<file path="src/rtl/morse_pkg.sv">
// Shared types and constants for the SOS detector: symbol kinds, sequencer states
// and the target dot/dash pattern.
package morse_pkg;

  typedef enum logic [1:0] {SYM_DOT, SYM_DASH, SYM_BAD} sym_e;
  typedef enum logic [1:0] {IDLE, MATCH, HIT} state_e;

  localparam int SOS_LEN = 9;
  // Bit p set means a dash is expected at symbol index p.
  localparam logic [SOS_LEN-1:0] SOS_PATTERN = 9'b000111000;

  function automatic logic expect_dash(input logic [3:0] p);
    return SOS_PATTERN[p];
  endfunction

endpackage

</file>
<file path="src/rtl/sos_sequencer_if.sv">
// Serial Morse input and symbol/match status outputs of the SOS sequencer.
interface sos_sequencer_if;

  logic       in;
  logic       sym_valid;
  logic       sym_dash;
  logic       busy;
  logic [3:0] progress;
  logic       sos;
  logic       err;

  modport master (output in, input sym_valid, sym_dash, busy, progress, sos, err);
  modport slave  (input in, output sym_valid, sym_dash, busy, progress, sos, err);

endinterface

</file>
<file path="src/rtl/morse_sym_classifier.sv">
// Turns runs of 1s into dot/dash/bad symbols one cycle after the terminating 0,
// and tracks the length of the current run of 0s.
module morse_sym_classifier #(
  parameter int DOT_LEN  = 1,
  parameter int DASH_LEN = 3,
  parameter int RUN_W    = 4
) (
  input  logic             clk,
  input  logic             rst,
  input  logic             in_i,
  output logic             sym_valid_o,
  output logic             sym_dash_o,
  output logic             bad_pulse_o,
  output logic [RUN_W-1:0] gap_o
);
  import morse_pkg::*;

  localparam logic [RUN_W-1:0] SAT      = '1;
  localparam logic [RUN_W-1:0] DOT_CNT  = RUN_W'(DOT_LEN);
  localparam logic [RUN_W-1:0] DASH_CNT = RUN_W'(DASH_LEN);

  logic [RUN_W-1:0] run_q, run_d, gap_q, gap_d;
  logic             sym_valid_q, sym_valid_d;
  logic             sym_dash_q, sym_dash_d;
  logic             bad_q, bad_d;
  logic             term;
  sym_e             kind;

  always_comb begin
    kind = SYM_BAD;
    if (run_q == DOT_CNT)       kind = SYM_DOT;
    else if (run_q == DASH_CNT) kind = SYM_DASH;

    // Both counters saturate so a stuck line cannot wrap into a valid length.
    run_d = in_i ? ((run_q == SAT) ? run_q : run_q + 1'b1) : '0;
    gap_d = in_i ? '0 : ((gap_q == SAT) ? gap_q : gap_q + 1'b1);

    term        = !in_i && (run_q != '0);
    sym_valid_d = term && (kind != SYM_BAD);
    sym_dash_d  = term && (kind == SYM_DASH);
    bad_d       = term && (kind == SYM_BAD);
  end

  always_ff @(posedge clk) begin
    if (rst) begin
      run_q       <= '0;
      gap_q       <= '0;
      sym_valid_q <= 1'b0;
      sym_dash_q  <= 1'b0;
      bad_q       <= 1'b0;
    end else begin
      run_q       <= run_d;
      gap_q       <= gap_d;
      sym_valid_q <= sym_valid_d;
      sym_dash_q  <= sym_dash_d;
      bad_q       <= bad_d;
    end
  end

  assign sym_valid_o = sym_valid_q;
  assign sym_dash_o  = sym_dash_q;
  assign bad_pulse_o = bad_q;
  assign gap_o       = gap_q;

endmodule

</file>
<file path="src/rtl/sos_sequencer.sv">
// Matches classified Morse symbols against dot-dot-dot dash-dash-dash dot-dot-dot;
// pulses sos on a full match and err when a partial match times out.
module sos_sequencer #(
  parameter int DOT_LEN  = 1,
  parameter int DASH_LEN = 3,
  parameter int TIMEOUT  = 8,
  parameter int RUN_W    = 4
) (
  input  logic           clk,
  input  logic           rst,
  sos_sequencer_if.slave bus
);
  import morse_pkg::*;

  localparam logic [RUN_W-1:0] TO_CNT = RUN_W'(TIMEOUT);
  localparam logic [3:0]       LAST   = 4'(SOS_LEN - 1);

  logic             sym_valid, sym_dash, bad_pulse;
  logic [RUN_W-1:0] gap;
  state_e           state_q;
  logic [3:0]       progress_q;
  logic [3:0]       base;
  logic             sos_q, err_q;

  morse_sym_classifier #(
    .DOT_LEN (DOT_LEN),
    .DASH_LEN(DASH_LEN),
    .RUN_W   (RUN_W)
  ) u_cls (
    .clk        (clk),
    .rst        (rst),
    .in_i       (bus.in),
    .sym_valid_o(sym_valid),
    .sym_dash_o (sym_dash),
    .bad_pulse_o(bad_pulse),
    .gap_o      (gap)
  );

  // HIT never carries over: a symbol seen there is judged as a fresh start.
  assign base = (state_q == HIT) ? 4'd0 : progress_q;

  always_ff @(posedge clk) begin
    if (rst) begin
      state_q    <= IDLE;
      progress_q <= 4'd0;
      sos_q      <= 1'b0;
      err_q      <= 1'b0;
    end else begin
      sos_q <= 1'b0;
      err_q <= 1'b0;
      if (bad_pulse) begin
        state_q    <= IDLE;
        progress_q <= 4'd0;
      end else if (sym_valid) begin
        if (sym_dash == expect_dash(base)) begin
          if (base == LAST) begin
            state_q    <= HIT;
            progress_q <= 4'(SOS_LEN);
            sos_q      <= 1'b1;
          end else begin
            state_q    <= MATCH;
            progress_q <= base + 4'd1;
          end
        end else if (!sym_dash) begin
          // An unexpected dot can still be the first dot of a new SOS.
          state_q    <= MATCH;
          progress_q <= 4'd1;
        end else begin
          state_q    <= IDLE;
          progress_q <= 4'd0;
        end
      end else if (state_q == MATCH && gap == TO_CNT) begin
        err_q      <= 1'b1;
        state_q    <= IDLE;
        progress_q <= 4'd0;
      end else if (state_q == HIT) begin
        state_q    <= IDLE;
        progress_q <= 4'd0;
      end
    end
  end

  assign bus.sym_valid = sym_valid;
  assign bus.sym_dash  = sym_dash;
  assign bus.busy      = (state_q == MATCH);
  assign bus.progress  = progress_q;
  assign bus.sos       = sos_q;
  assign bus.err       = err_q;

endmodule

</file>
<file path="src/flat_wrapper.sv">
// flat-port wrapper written by rule: the top's interface ports become plain ports
module sos_sequencer_flat import morse_pkg::*;
#(
  parameter int DOT_LEN  = 1,
  parameter int DASH_LEN = 3,
  parameter int TIMEOUT  = 8,
  parameter int RUN_W    = 4
)
  (clk, rst, bus_in, bus_sym_valid, bus_sym_dash, bus_busy, bus_progress, bus_sos, bus_err);
  sos_sequencer_if bus_i ();
  input  logic clk;
  input  logic rst;
  input wire logic [$bits(bus_i.in)-1:0] bus_in;
  output wire logic [$bits(bus_i.sym_valid)-1:0] bus_sym_valid;
  output wire logic [$bits(bus_i.sym_dash)-1:0] bus_sym_dash;
  output wire logic [$bits(bus_i.busy)-1:0] bus_busy;
  output wire logic [$bits(bus_i.progress)-1:0] bus_progress;
  output wire logic [$bits(bus_i.sos)-1:0] bus_sos;
  output wire logic [$bits(bus_i.err)-1:0] bus_err;
  assign bus_i.in = bus_in;
  assign bus_sym_valid = bus_i.sym_valid;
  assign bus_sym_dash = bus_i.sym_dash;
  assign bus_busy = bus_i.busy;
  assign bus_progress = bus_i.progress;
  assign bus_sos = bus_i.sos;
  assign bus_err = bus_i.err;
  sos_sequencer #(.DOT_LEN(DOT_LEN), .DASH_LEN(DASH_LEN), .TIMEOUT(TIMEOUT), .RUN_W(RUN_W)) u_core (.clk(clk), .rst(rst), .bus(bus_i));
endmodule
</file>
<file path="config.mk">
export PLATFORM = asap7
export DESIGN_NAME = sos_sequencer_flat
export DESIGN_NICKNAME = d
export VERILOG_FILES = /design/src/rtl/morse_pkg.sv /design/src/rtl/sos_sequencer_if.sv /design/src/rtl/morse_sym_classifier.sv /design/src/rtl/sos_sequencer.sv /design/src/flat_wrapper.sv
export SDC_FILE = /design/constraint.sdc
export NUM_CORES = 1
export LEC_CHECK = 0
export BUFFER_PORTS_ARGS = -buffer_cell BUFx3_ASAP7_75t_R
export CAP_MARGIN = 25
export CORE_MARGIN = 2.5
export CORE_UTILIZATION = 50
export CORNER = BC
export CTS_CLUSTER_SIZE = 8
export DETAILED_ROUTE_END_ITERATION = 6
export GPL_TIMING_DRIVEN = 1
export HOLD_SLACK_MARGIN = 10.0
export PLACE_DENSITY = 0.74
export SETUP_SLACK_MARGIN = 2.0
export SYNTH_ARGS = -nofsm -noshare
export SYNTH_HDL_FRONTEND = slang
export SYNTH_SLANG_ARGS = --single-unit
export TNS_END_PERCENT = 5
</file>
<file path="constraint.sdc">
# times in ps, capacitances in fF
create_clock -name clk -period 162 [get_ports clk]
set_input_delay 8.1 -clock clk [delete_from_list [all_inputs] [get_ports clk]]
set_output_delay 8.1 -clock clk [all_outputs]
set_load 5 [all_outputs]
</file>
After elaboration in Yosys (flattened, before gate mapping). Memory sizes are Yosys's and may differ from the RTL's. Cells that the tools add are included.

Register bits: 19. Memory bits (read-only): 16. Input bits: 3. Output and inout port bits: 9. Word-level logic and storage cells: 59. Memories: 1.

Memories: (name not given) (depth 16, width 1, rd ports 1, clocked after memory_dff 0, wr ports 0, RTL line morse_pkg.sv:13) `return SOS_PATTERN[p];`.

Add/subtract/negate cells: 3. Magnitude comparators: 1. Eq/ne operators: 12. Multiplexer cells: 17. Bitwise gates (word level): 3. Reductions and logical operators: 13.

Operators by type and width (number): $mux 4 (5); $eq 4x4->1 const B (4); $mux 2 (7); $add 4x1->4 const B (3); $reduce_or 2->1 (3); $logic_and 1x1->1 (5); $lt 4x5->1 const B (1); $mux 1 (5); $eq 2x1->1 const B (2); $eq 2x2->1 const B (2); $eq 4x1->1 const B (1); $eq 4x2->1 const B (1); $reduce_bool 4->1 (1); $reduce_or 4->1 (1); $not 1->1 (3); $reduce_bool 3->1 (1); $reduce_or 3->1 (1); $ne 2x2->1 const B (1); $eq 1x1->1 (1); $logic_not 1->1 (1).

Depth between registers and ports, before layout. Gate-level depths: netlist of run 1.

Word-level depth: 7. Mapped depth: 6. Depth with buffers taken out: 6.

By module. From an unflattened synthesis of run 1, not the netlist that was laid out.

Cell total of the unflattened synthesis: 114. Area, all modules: 14.434 sq um.

Modules (own cells, without submodules): sos_sequencer (instances 1, cells an instance 64, area an instance 7.859 sq um, seq. area each 2.333 sq um); morse_sym_classifier (instances 1, cells an instance 50, area an instance 6.576 sq um, seq. area each 3.208 sq um).

Worst setup path before layout of run 1. OpenSTA, ideal clock, no wires.

Path kind: reg2reg. From: reg u_core.progress_q[0], in the netlist u_core.bus.progress[0]. To: reg u_core.progress_q[1], in the netlist u_core.bus.progress[1]. Setup time: 14.9 ps. Data arrival time: 171.3 ps. Data required time: 147.1 ps. Slack: -24.2 ps. Stages on the path, launching flop included: 7. Path buffers: 0. Period minus slack after synthesis: 186.2 ps. Cells stage by stage: DFFHQNx1 INVx2 AND3x1 OA211x2 XNOR2x1 AND5x1 OR3x2.

Word-level cells in the longest chain between the ends: 6. Elaborated cells on any way between the ends: 9. Classes of those cells: add/sub (1); eq/ne (2); mux (5); memory (1).

RTL lines: from (decl) (RTL line sos_sequencer.sv:21) `logic [3:0] progress_q;`; from (signal assigned) (RTL line sos_sequencer.sv:58) `progress_q <= 4'(SOS_LEN);`; from (signal assigned) (RTL line sos_sequencer.sv:62) `progress_q <= base + 4'd1;`; $mux 4 (*); $mem_v2 16x1; $mux 1 (implied by the code) (RTL line morse_pkg.sv:13); $eq 1x1->1 (RTL line sos_sequencer.sv:55) `if (sym_dash == expect_dash(base)) begin`; $mux 4 (*) (RTL line sos_sequencer.sv:55); $mux 4 (*) (RTL line sos_sequencer.sv:54) `end else if (sym_valid) begin`.

Every way passes the cells marked *; elsewhere a longest branch is shown, timed or not. The select of a mux whose other input is x is not followed. A chain may end at the register's enable or synchronous reset.

Worst setup path in the final report of run 1.
From: reg u_core.progress_q[1], in the netlist u_core.bus.progress[1]. To: reg u_core.progress_q[1], in the netlist u_core.bus.progress[1].

Word-level cells in the longest chain between the ends: 6. Elaborated cells on any way between the ends: 10. Classes of those cells: add/sub (1); eq/ne (2); mux (6); memory (1).

RTL lines (RTL line): $mux 4 (*); $mem_v2 16x1; $mux 1 (implied by the code) (morse_pkg.sv:13); $eq 1x1->1 (sos_sequencer.sv:55); $mux 4 (sos_sequencer.sv:55); $mux 4 (*) (sos_sequencer.sv:54).

Marks and branches as above.

==> results.json, run 1 <==
{
  "grt_overflow": 0,
  "cts_buffer_depth": 2,
  "cts_tree": "built",
  "period_share_pct": 104,
  "peakVddDrop_v": 0.0128,
  "r2r-end": "u_core.bus.progress[1]$_SDFF_PP0_",
  "synth_comb_area_leader": "simple AND/OR/NAND/NOR gates",
  "portBuffers": 11,
  "io_pins": 12,
  "synthesis.nets": 109,
  "cpPeakStageDelay_ps": 50,
  "place_congestion": 0.485,
  "vias_per_cell": 5.87,
  "grt_pass1_vias": 954,
  "cts_root_buf": "BUFx2",
  "start_util_pct": 53.3,
  "fmax_mhz": 5920,
  "drt_wl_total_um": 248,
  "hold_class": "in2reg",
  "grt_first_pass_wirelength_um": 409,
  "dp.cells": 166,
  "drv_cap": 0,
  "synth_top_area_share_pct": 42.1,
  "crit_type": "reg2reg",
  "core-area_um2": 24.7,
  "period_minus_slack_ps": 169,
  "yosysWarningCount": 1,
  "rows": 18,
  "fin_area_um2": 17.7,
  "dp_hpwl_um": 185,
  "dieArea_um2": 103,
  "fin_ws_ps": -6.94,
  "h-tree-depth": 1,
  "place_area_um2": 16.3,
  "first_pass_iters": 3,
  "grt_max_degree": 13,
  "die_w_um": 10.1,
  "final-max-slew-violation-count": 0,
  "drive_above_1_share_pct": 45.1,
  "synth-simple-area-share_pct": 31.7,
  "fin_setup_tns_ps": -13.0,
  "hold_viol_final": 0,
  "hold_depth": 5,
  "synthXorXnorAreaFrac_pct": 2.55,
  "drtIter0Drc": 56,
  "syn_area_um2": 13.2,
  "final_cell_mix": "BUFx3 (26), DFFHQNx1 (19), INVx1 (16)",
  "crit_slowest_cell": "DFFHQNx1",
  "synth-compound-area-share_pct": 14.4,
  "synth_seq_cells": 19,
  "vias": 1045,
  "finClkSkew_ps": 2.51,
  "cp-end-kind": "flop",
  "worst_pin_slew_ps": 46.0,
  "relSlewSlack_pct": 85.6,
  "p_leak_nw": 13.0,
  "yosysSeqAreaShare_pct": 42.1,
  "layout_commonest_cell": "BUFx3",
  "syn_to_final_growth_pct": 34.7,
  "fillers": 124,
  "worstSetupStartpointType": "flop",
  "synth_area_leaders": "DFFHQNx1 (42%), AND3x1 (7.3%), AND2x2 (5.3%), INVx1 (5.3%), OR3x1 (4.0%)",
  "synth_cell_type_count": 27,
  "cts_buffers": 3,
  "synth_cells": 106,
  "rrSetupSlack_ps": -7,
  "crit_required_ps": 192,
  "critPathArrivalTime_ps": 199,
  "whs_endpoint": "u_core.bus.progress[0]$_SDFF_PP0_",
  "crit_fanout": 5,
  "clkTransAtPathRegs_ps": 26,
  "drc": 0,
  "avgSynthCellArea_um2": 0.124,
  "finalNonFillerCells": 178,
  "synth_top_area_cell": "DFFHQNx1",
  "grt_util_all_layers_pct": 3.12,
  "avgRoutedWirePerCell_um": 1.39,
  "crit_path_cell_trace": "INVx2 > AND3x1 > OA211x2 > XNOR2x1 > AND5x1 > OR3x2",
  "nNetsFinal": 146,
  "die_height_um": 10.1,
  "synth_fa_ha_area_share_pct": 0.998,
  "reg2reg_depth": 6,
  "cellPowerDensity_nw_per_um2": 21400,
  "postRouteAntennaNets": 0,
  "rsz0062_at_grt": "true",
  "setup_viol": 3,
  "r2r-start": "u_core.bus.progress[1]$_SDFF_PP0_",
  "status": "finished, violations left",
  "cts.sinks": 19,
  "hp-start": "rst",
  "violations": "setup timing",
  "num_antenna_cells": 0,
  "insertion_delay_ps": 35
}
-- synth_stat cells --
master,count
AO21x1,5
DFFHQNx1,19
OAI21x1,1
AND3x1,11
MAJx2,1
BUFx2,2
XNOR2x1,1
AND2x2,8
AND4x2,1
OR3x1,6
AOI21x1,2
NAND2x1,4
XNOR2x2,1
OR3x4,1
OR3x2,1
NOR3x1,1
OR5x1,1
INVx2,4
OR2x2,1
NOR2x1,3
AO32x1,2
AND4x1,2
OR4x1,1
OA211x2,4
AND5x1,3
OA21x2,4
INVx1,16
-- worst max-delay path, delay by kind of cell, from the launching register on --
kind / cells / cell delay (ps)
XOR/XNOR: 1 / 19
buffers and inverters: 1 / 11
flip-flops: 1 / 50
AO/OA/AOI/OAI: 1 / 22
AND/OR/NAND/NOR: 3 / 61
-- layer usage --
metal,track usage (%),share of wire [%],routed length [µm]
M6,0,0,0
M7,0,0,0
M2,6.75,38,94
M4,1.36,10,25
M3,6.04,50,124
M5,0.973,1.6,4
-- cell families after synthesis --
group,count (synthesis)
XOR/XNOR,2
buffers and inverters,22
AND/OR/NAND/NOR,44
flip-flops,19
adder cells (fa/ha/maj),1
AO/OA/AOI/OAI,18
-- how the worst max path moves through the flow --
| stage | startpoint | end | slack [ps] | depth (start not counted) |
|---|---|---|---|---|
| global route | u_core.bus.progress[1]$_SDFF_PP0_ | u_core.bus.progress[1]$_SDFF_PP0_ | -11 | 6 |
| detailed placement | u_core.bus.progress[1]$_SDFF_PP0_ | u_core.bus.progress[1]$_SDFF_PP0_ | -10 | 6 |
| global placement | u_core.bus.progress[1]$_SDFF_PP0_ | u_core.bus.progress[1]$_SDFF_PP0_ | -7 | 6 |
| finish | u_core.bus.progress[1]$_SDFF_PP0_ | u_core.bus.progress[1]$_SDFF_PP0_ | -7 | 6 |
| floorplan | u_core.bus.progress[1]$_SDFF_PP0_ | u_core.bus.progress[1]$_SDFF_PP0_ | -22 | 6 |
| CTS | u_core.bus.progress[1]$_SDFF_PP0_ | u_core.bus.progress[1]$_SDFF_PP0_ | -6 | 6 |
-- where the power goes --
group	total [mW]	leakage [nW]	internal, mW	switching, mW
combinational	0.0276	9.32	0.0138	0.0138
sequential	0.182	3.12	0.179	0.00331
clock	0.169	0.587	0.107	0.0616
total	0.379	13.0	0.300	0.0787
-- metrics by stage --
step / utilization, % / hold WS, ps / worst slack, ps / power (mW)
3_3_place_gp: 66.2 / 24.9 / -7.20 / 0.214
6_report: 71.8 / 13.7 / -6.94 / 0.379
4_1_cts: 71.0 / 12.8 / -6.10 / 0.380
5_1_grt: 71.8 / 15.4 / -11.2 / 0.387
3_5_place_dp: 66.2 / 24.8 / -9.59 / 0.214
2_1_floorplan: - / 11.7 / -21.9 / 0.206
-- final cells by class --
type	instances	area (µm²)	share of cell area (%)
well taps	36	1.05	5.93
inverters	20	0.933	5.27
flip-flops and latches	19	5.54	31.3
multi-input cells	65	6.53	36.9
clock buffers	4	0.656	3.70
repair buffers	34	3.00	17.0
-- timing repair --
| item | 4_1_cts | 5_1_grt |
|---|---|---|
| pin swaps | 5 | 6 |
| hold buffers | 6 | 0 |
| setup buffers | 1 | 1 |
| endpoints found under the hold margin | 11 | 0 |
| gates resized for setup | 0 | 4 |
| setup endpoints to repair | 3 | 7 |
-- flip-flops by register name (all words and copies together), names as in the netlist --
name	count
u_core.bus.sos	1
u_core.state_q	2
u_core.u_cls.run_q	4
u_core.u_cls.sym_dash_o	1
u_core.bus.err	1
u_core.u_cls.gap_o	4
u_core.u_cls.bad_pulse_o	1
u_core.u_cls.sym_valid_o	1
u_core.bus.progress	4
Note: power is estimated with default switching activity, not from simulation.
==> run 2: changes to the inputs <==
--- a/config.mk
+++ b/config.mk
@@ -8,13 +8,13 @@
 export BUFFER_PORTS_ARGS = -buffer_cell BUFx3_ASAP7_75t_R
 export CAP_MARGIN = 25
 export CORE_MARGIN = 2.5
-export CORE_UTILIZATION = 50
+export CORE_UTILIZATION = 51
 export CORNER = BC
 export CTS_CLUSTER_SIZE = 8
 export DETAILED_ROUTE_END_ITERATION = 6
 export GPL_TIMING_DRIVEN = 1
 export HOLD_SLACK_MARGIN = 10.0
-export PLACE_DENSITY = 0.74
+export PLACE_DENSITY = 0.76
 export SETUP_SLACK_MARGIN = 2.0
 export SYNTH_ARGS = -nofsm -noshare
 export SYNTH_HDL_FRONTEND = slang
==> results.json, run 2 (synthesis gave the netlist of run 1 again) <==
{
  "crit_type": "reg2reg",
  "grt_pass1_vias": 981,
  "crit_fanout": 4,
  "hp-start": "rst",
  "rsz0062_at_grt": "true",
  "dp.cells": 165,
  "timing.critical_path.from": "u_core.bus.progress[1]$_SDFF_PP0_",
  "dp_hpwl_um": 188,
  "dieArea_um2": 102,
  "hold_viol_final": 0,
  "grt_first_pass_wirelength_um": 420,
  "place_congestion": 0.477,
  "grtUsagem3_pct": 6.49,
  "final-max-slew-violation-count": 0,
  "cts_tree": "built",
  "avgRoutedWirePerCell_um": 1.46,
  "rows": 18,
  "finalNonFillerCells": 178,
  "grt_max_degree": 13,
  "m2_usage_pct": 6.40,
  "finClkSkew_ps": 3.41,
  "final_cell_mix": "BUFx3 (27), DFFHQNx1 (19), INVx1 (16)",
  "period_share_pct": 101,
  "die_height_um": 10.1,
  "p_leak_nw": 13.0,
  "final_util_pct": 73.1,
  "clkTransAtPathRegs_ps": 27,
  "period_minus_slack_ps": 164,
  "first_pass_iters": 3,
  "fillers": 131,
  "grt_util_all_layers_pct": 3.26,
  "m4_usage_pct": 1.72,
  "syn_to_final_growth_pct": 35.6,
  "nNetsFinal": 146,
  "finalPower_uw": 381,
  "relSlewSlack_pct": 85.4,
  "grt_overflow": 0,
  "drv_cap": 0,
  "cpPeakStageDelay_ps": 47,
  "fmax_mhz": 6100,
  "die_w_um": 10.1,
  "violations": "setup timing",
  "vias_per_cell": 5.90,
  "critPathArrivalTime_ps": 195,
  "portBuffers": 11,
  "worstSetupStartpointType": "flop",
  "crit_path_cell_trace": "INVx2 > AND3x1 > OA211x2 > XNOR2x1 > AND5x1 > OR3x2",
  "setup_viol": 2,
  "io_pins": 12,
  "drtIter0Drc": 38,
  "cts_buffer_depth": 2,
  "start_util_pct": 53.9,
  "worst_pin_slew_ps": 46.6,
  "insertion_delay_ps": 36,
  "core-area_um2": 24.4,
  "cp-end-kind": "flop",
  "drive_above_1_share_pct": 45.8,
  "num_antenna_cells": 0,
  "crit_required_ps": 193,
  "fin_ws_ps": -2.06,
  "peakVddDrop_v": 0.0142,
  "cts.sinks": 19,
  "hold_class": "in2reg",
  "drc": 0,
  "r2r-start": "u_core.bus.progress[1]$_SDFF_PP0_",
  "cts_buffers": 3,
  "layout_commonest_cell": "BUFx3",
  "h-tree-depth": 1,
  "multi_input_comb_area_um2": 6.71,
  "cellPowerDensity_nw_per_um2": 21400,
  "status": "finished, violations left",
  "postRouteAntennaNets": 0,
  "cts_root_buf": "BUFx2",
  "drt_wl_total_um": 260,
  "crit_slowest_cell": "DFFHQNx1",
  "regArea_um2": 5.54,
  "top_usage_layer": "M3",
  "vias": 1050
}
==> run 2: cell types whose count changed in the layout (fill, tap and decap cells not counted) <==
| cell | previous run | this run |
|---|---|---|
| BUFx6f | 2 | 1 |
| AND5x2 | 0 | 1 |
| AND5x1 | 3 | 2 |
| BUFx3 | 26 | 27 |
==> run 2: routing by layer <==
| metal | routed length, µm | vias up | share of wire (%) |
|---|---|---|---|
| M6 | 0 | 0 | 0 |
| M3 | 133 | 53 | 51 |
| M7 | 0 | - | 0 |
| M2 | 95 | 554 | 37 |
| M4 | 24 | 11 | 9.2 |
| M5 | 7 | 0 | 2.7 |
| M1 | - | 432 | - |
==> run 2: layout make-up <==
type | count | area share, %
Tap cell | 36 | 5.89
Clock buffer | 4 | 3.68
Multi-Input combinational cell | 65 | 37.6
Sequential cell | 19 | 31.1
Inverter | 20 | 5.23
Timing Repair Buffer | 34 | 16.5
==> run 2: final timing paths <==
path | to | slack [ps] | depth (start not counted)
min reg2reg | u_core.u_cls.gap_o[1]$_SDFFE_PP0N_ | 46 | 2
max reg2reg | u_core.bus.progress[1]$_SDFF_PP0_ | -2 | 6
max | u_core.bus.progress[1]$_SDFF_PP0_ | -2 | 6
min | u_core.bus.progress[0]$_SDFF_PP0_ | 15 | 5
==> run 2: per-stage QoR <==
stage          cell area, µm²  worst slack (ps)  hold WS [ps]  setup TNS, ps
2_1_floorplan            13.2             -21.9          11.7          -84.0
3_3_place_gp             16.3             -6.95          24.9          -15.2
3_5_place_dp             16.3             -8.93          25.2          -20.9
4_1_cts                  17.7            -0.162          12.9         -0.162
5_1_grt                  17.8             -5.43          15.7          -12.9
6_report                 17.8             -2.06          14.9          -2.12
==> run 2: worst max-delay path, delay by kind of cell, from the launching register on <==
family / cells / cell delay [ps]
AOI/OAI and AO/OA: 1 / 22
xor gates and xnor gates: 1 / 20
buffers and inverters: 1 / 9
DFF: 1 / 47
and+or+nand+nor: 3 / 61
==> run 2: repair_timing <==
item	in CTS	in global routing
pin swaps	5	6
hold buffers	6	0
setup endpoints to repair	4	5
endpoints found under the hold margin	12	0
setup buffers	2	1
gates resized for setup	1	0
cloned	0	0
==> run 2: where the power goes <==
part,switching (mW),internal [mW],total [mW]
combinational,0.0140,0.0140,0.0279
clock,0.0635,0.107,0.171
sequential,0.00331,0.179,0.182
total,0.0808,0.300,0.381
==> run 3: changes to the inputs <==
--- a/config.mk
+++ b/config.mk
@@ -5,6 +5,7 @@
 export SDC_FILE = /design/constraint.sdc
 export NUM_CORES = 1
 export LEC_CHECK = 0
+export ABC_CLOCK_PERIOD_IN_PS = 162
 export BUFFER_PORTS_ARGS = -buffer_cell BUFx3_ASAP7_75t_R
 export CAP_MARGIN = 25
 export CORE_MARGIN = 2.5
@@ -14,9 +15,11 @@
 export DETAILED_ROUTE_END_ITERATION = 6
 export GPL_TIMING_DRIVEN = 1
 export HOLD_SLACK_MARGIN = 10.0
-export PLACE_DENSITY = 0.76
+export PLACE_DENSITY = 0.75
 export SETUP_SLACK_MARGIN = 2.0
 export SYNTH_ARGS = -nofsm -noshare
 export SYNTH_HDL_FRONTEND = slang
+export SYNTH_HIERARCHICAL = 1
+export SYNTH_MINIMUM_KEEP_SIZE = 0
 export SYNTH_SLANG_ARGS = --single-unit
 export TNS_END_PERCENT = 5
==> results.json, run 3 <==
{
  "synth_most_common_cell": "DFFHQNx1",
  "insertion_delay_ps": 34,
  "cts_tree": "built",
  "period_minus_slack_ps": 176,
  "grt_util_all_layers_pct": 2.97,
  "worstSetupStartpointType": "flop",
  "place_congestion": 0.470,
  "drive_above_1_share_pct": 47.1,
  "cpPeakStageDelay_ps": 55,
  "hold_viol_final": 0,
  "drv_cap": 0,
  "final_cell_mix": "BUFx3 (34), DFFHQNx1 (18), INVx1 (13)",
  "crit_required_ps": 189,
  "critical-path-top-delay-family": "flip-flops",
  "portBuffers": 11,
  "final-max-slew-violation-count": 0,
  "syn_area_um2": 14.4,
  "async_flop_share_pct": 0,
  "layout_commonest_cell": "BUFx3",
  "worst_pin_slew_ps": 47.9,
  "first_pass_iters": 2,
  "avgSynthCellArea_um2": 0.127,
  "synth_area_leaders": "DFFHQNx1 (38%), NOR2x1 (6.1%), AOI21x1 (5.7%), OR3x1 (5.5%), INVx1 (3.9%)",
  "cts_buffer_depth": 2,
  "holdWs_ps": 12.9,
  "synth_cells": 114,
  "cts_setup_buffers": 0,
  "grt_overflow": 0,
  "synthesis.nets": 117,
  "grt_pass1_vias": 1060,
  "relSlewSlack_pct": 85.0,
  "yosysSeqAreaShare_pct": 38.4,
  "synth_seq_cells": 19,
  "vias": 1048,
  "vias_per_cell": 5.54,
  "yosysWarningCount": 34,
  "p_leak_nw": 13.1,
  "crit_slowest_cell": "DFFHQNx2",
  "synth_top_area_share_pct": 38.4,
  "die_w_um": 10.3,
  "crit_fanout": 6,
  "fin_ws_ps": -14.1,
  "cts.sinks": 19,
  "crit_path_cell_trace": "BUFx3 > NAND2x1 > AOI211x1 > OR3x2 > OAI21x1 > OA211x2",
  "wl_m3_um": 130,
  "synth_ff_type": "DFFHQNx1",
  "cp-end-kind": "flop",
  "io_pins": 12,
  "synth_common_cells": "DFFHQNx1 (19), INVx1 (13), NOR2x1 (10), OR3x1 (9), AOI21x1 (7)",
  "finalPower_uw": 301,
  "dieArea_um2": 106,
  "crit_buf_inv": 1,
  "syn_to_final_growth_pct": 28.9,
  "status": "finished, violations left",
  "hold_class": "in2reg",
  "postRouteAntennaNets": 0,
  "drtIter0Drc": 25,
  "cts_root_buf": "BUFx2",
  "m2_length_um": 97,
  "fillers": 133,
  "wl_m4_um": 15,
  "num_antenna_cells": 0,
  "die_height_um": 10.3,
  "nNetsFinal": 157,
  "h-tree-depth": 1,
  "setup_viol": 5,
  "core-area_um2": 25.5,
  "grt_max_degree": 11,
  "pre_cts_ws_ps": -25.9,
  "fmax_mhz": 5680,
  "start_util_pct": 56.7,
  "synth_top_area_cell": "DFFHQNx1",
  "finClkSkew_ps": 2.31,
  "grt_first_pass_wirelength_um": 428,
  "rows": 18,
  "clkTransAtPathRegs_ps": 24,
  "drc": 0,
  "avgRoutedWirePerCell_um": 1.31,
  "cellPowerDensity_nw_per_um2": 16200,
  "cts_buffers": 3,
  "period_share_pct": 109,
  "critPathArrivalTime_ps": 203,
  "peakVddDrop_v": 0.00749,
  "crit_type": "reg2reg",
  "dp_hpwl_um": 207,
  "fin_setup_tns_ps": -62.0,
  "synth_cell_type_count": 26,
  "violations": "setup timing",
  "rsz0062_at_grt": "true",
  "drt_wl_total_um": 248
}
==> run 3: metal layers <==
layer  part of all wire, %  track usage (%)  up-vias
M6                       0                0        0
M5                     1.6            0.898        0
M4                     6.0             1.30        9
M7                       0                0        -
M2                      39             5.70      550
M3                      52             6.38       35
M1                       -                -      454
==> run 3: layout make-up <==
cell class	count	area (µm²)	area share (%)
inverter	20	1.01	5.41
sequential	19	5.55	29.9
clock buffer	4	0.292	1.57
tap	36	1.05	5.64
timing repair buffer	40	3.41	18.3
multi-input combinational	70	7.29	39.2
==> run 3: path summary, 6_finish.rpt <==
path,start,to,slack [ps],cells after the start
max,u_core/bus.progress[1]$_SDFF_PP0_,u_core/state_q[1]$_SDFFE_PP0P_,-14,6
min,rst,u_core/u_cls/run_q[2]$_SDFFE_PP0N_,13,5
max reg2reg,u_core/bus.progress[1]$_SDFF_PP0_,u_core/state_q[1]$_SDFFE_PP0P_,-14,6
min reg2reg,u_core/u_cls/gap_o[3]$_SDFFE_PP0N_,u_core/u_cls/gap_o[3]$_SDFFE_PP0N_,41,1
==> run 3: repair_timing <==
action                     in CTS  in global routing
hold endpoints to repair       15                  0
hold buffers                    6                  0
resized for setup               2                  0
setup endpoints to repair       6                  6
pin swaps                       3                  2
==> run 3: worst min-delay path, delay by kind of cell <==
kind,cells,cell delay (ps)
buf+inv,4,40
simple gates,1,12
==> run 3: report_power, final <==
part / total, mW / internal, mW / switching, mW
combinational: 0.0308 / 0.0144 / 0.0164
clock: 0.0884 / 0.0331 / 0.0553
sequential: 0.182 / 0.179 / 0.00329
==> run 3: stage by stage <==
stage	util [%]	std cells	area (µm²)
finish	73.1	189	18.6
global route	73.1	189	18.6
CTS	73.1	189	18.6
detailed placement	70.1	179	17.8
global placement	70.1	179	17.8
floorplan	-	114	14.4
==> run 3: kinds of logic (layout without fill, tap and decap cells) <==
family	Yosys count	count (layout)	synth area share, %
simple gates	44	44	29.2
buf+inv	25	64	11.2
flops	19	19	38.4
compound gates	26	26	21.2
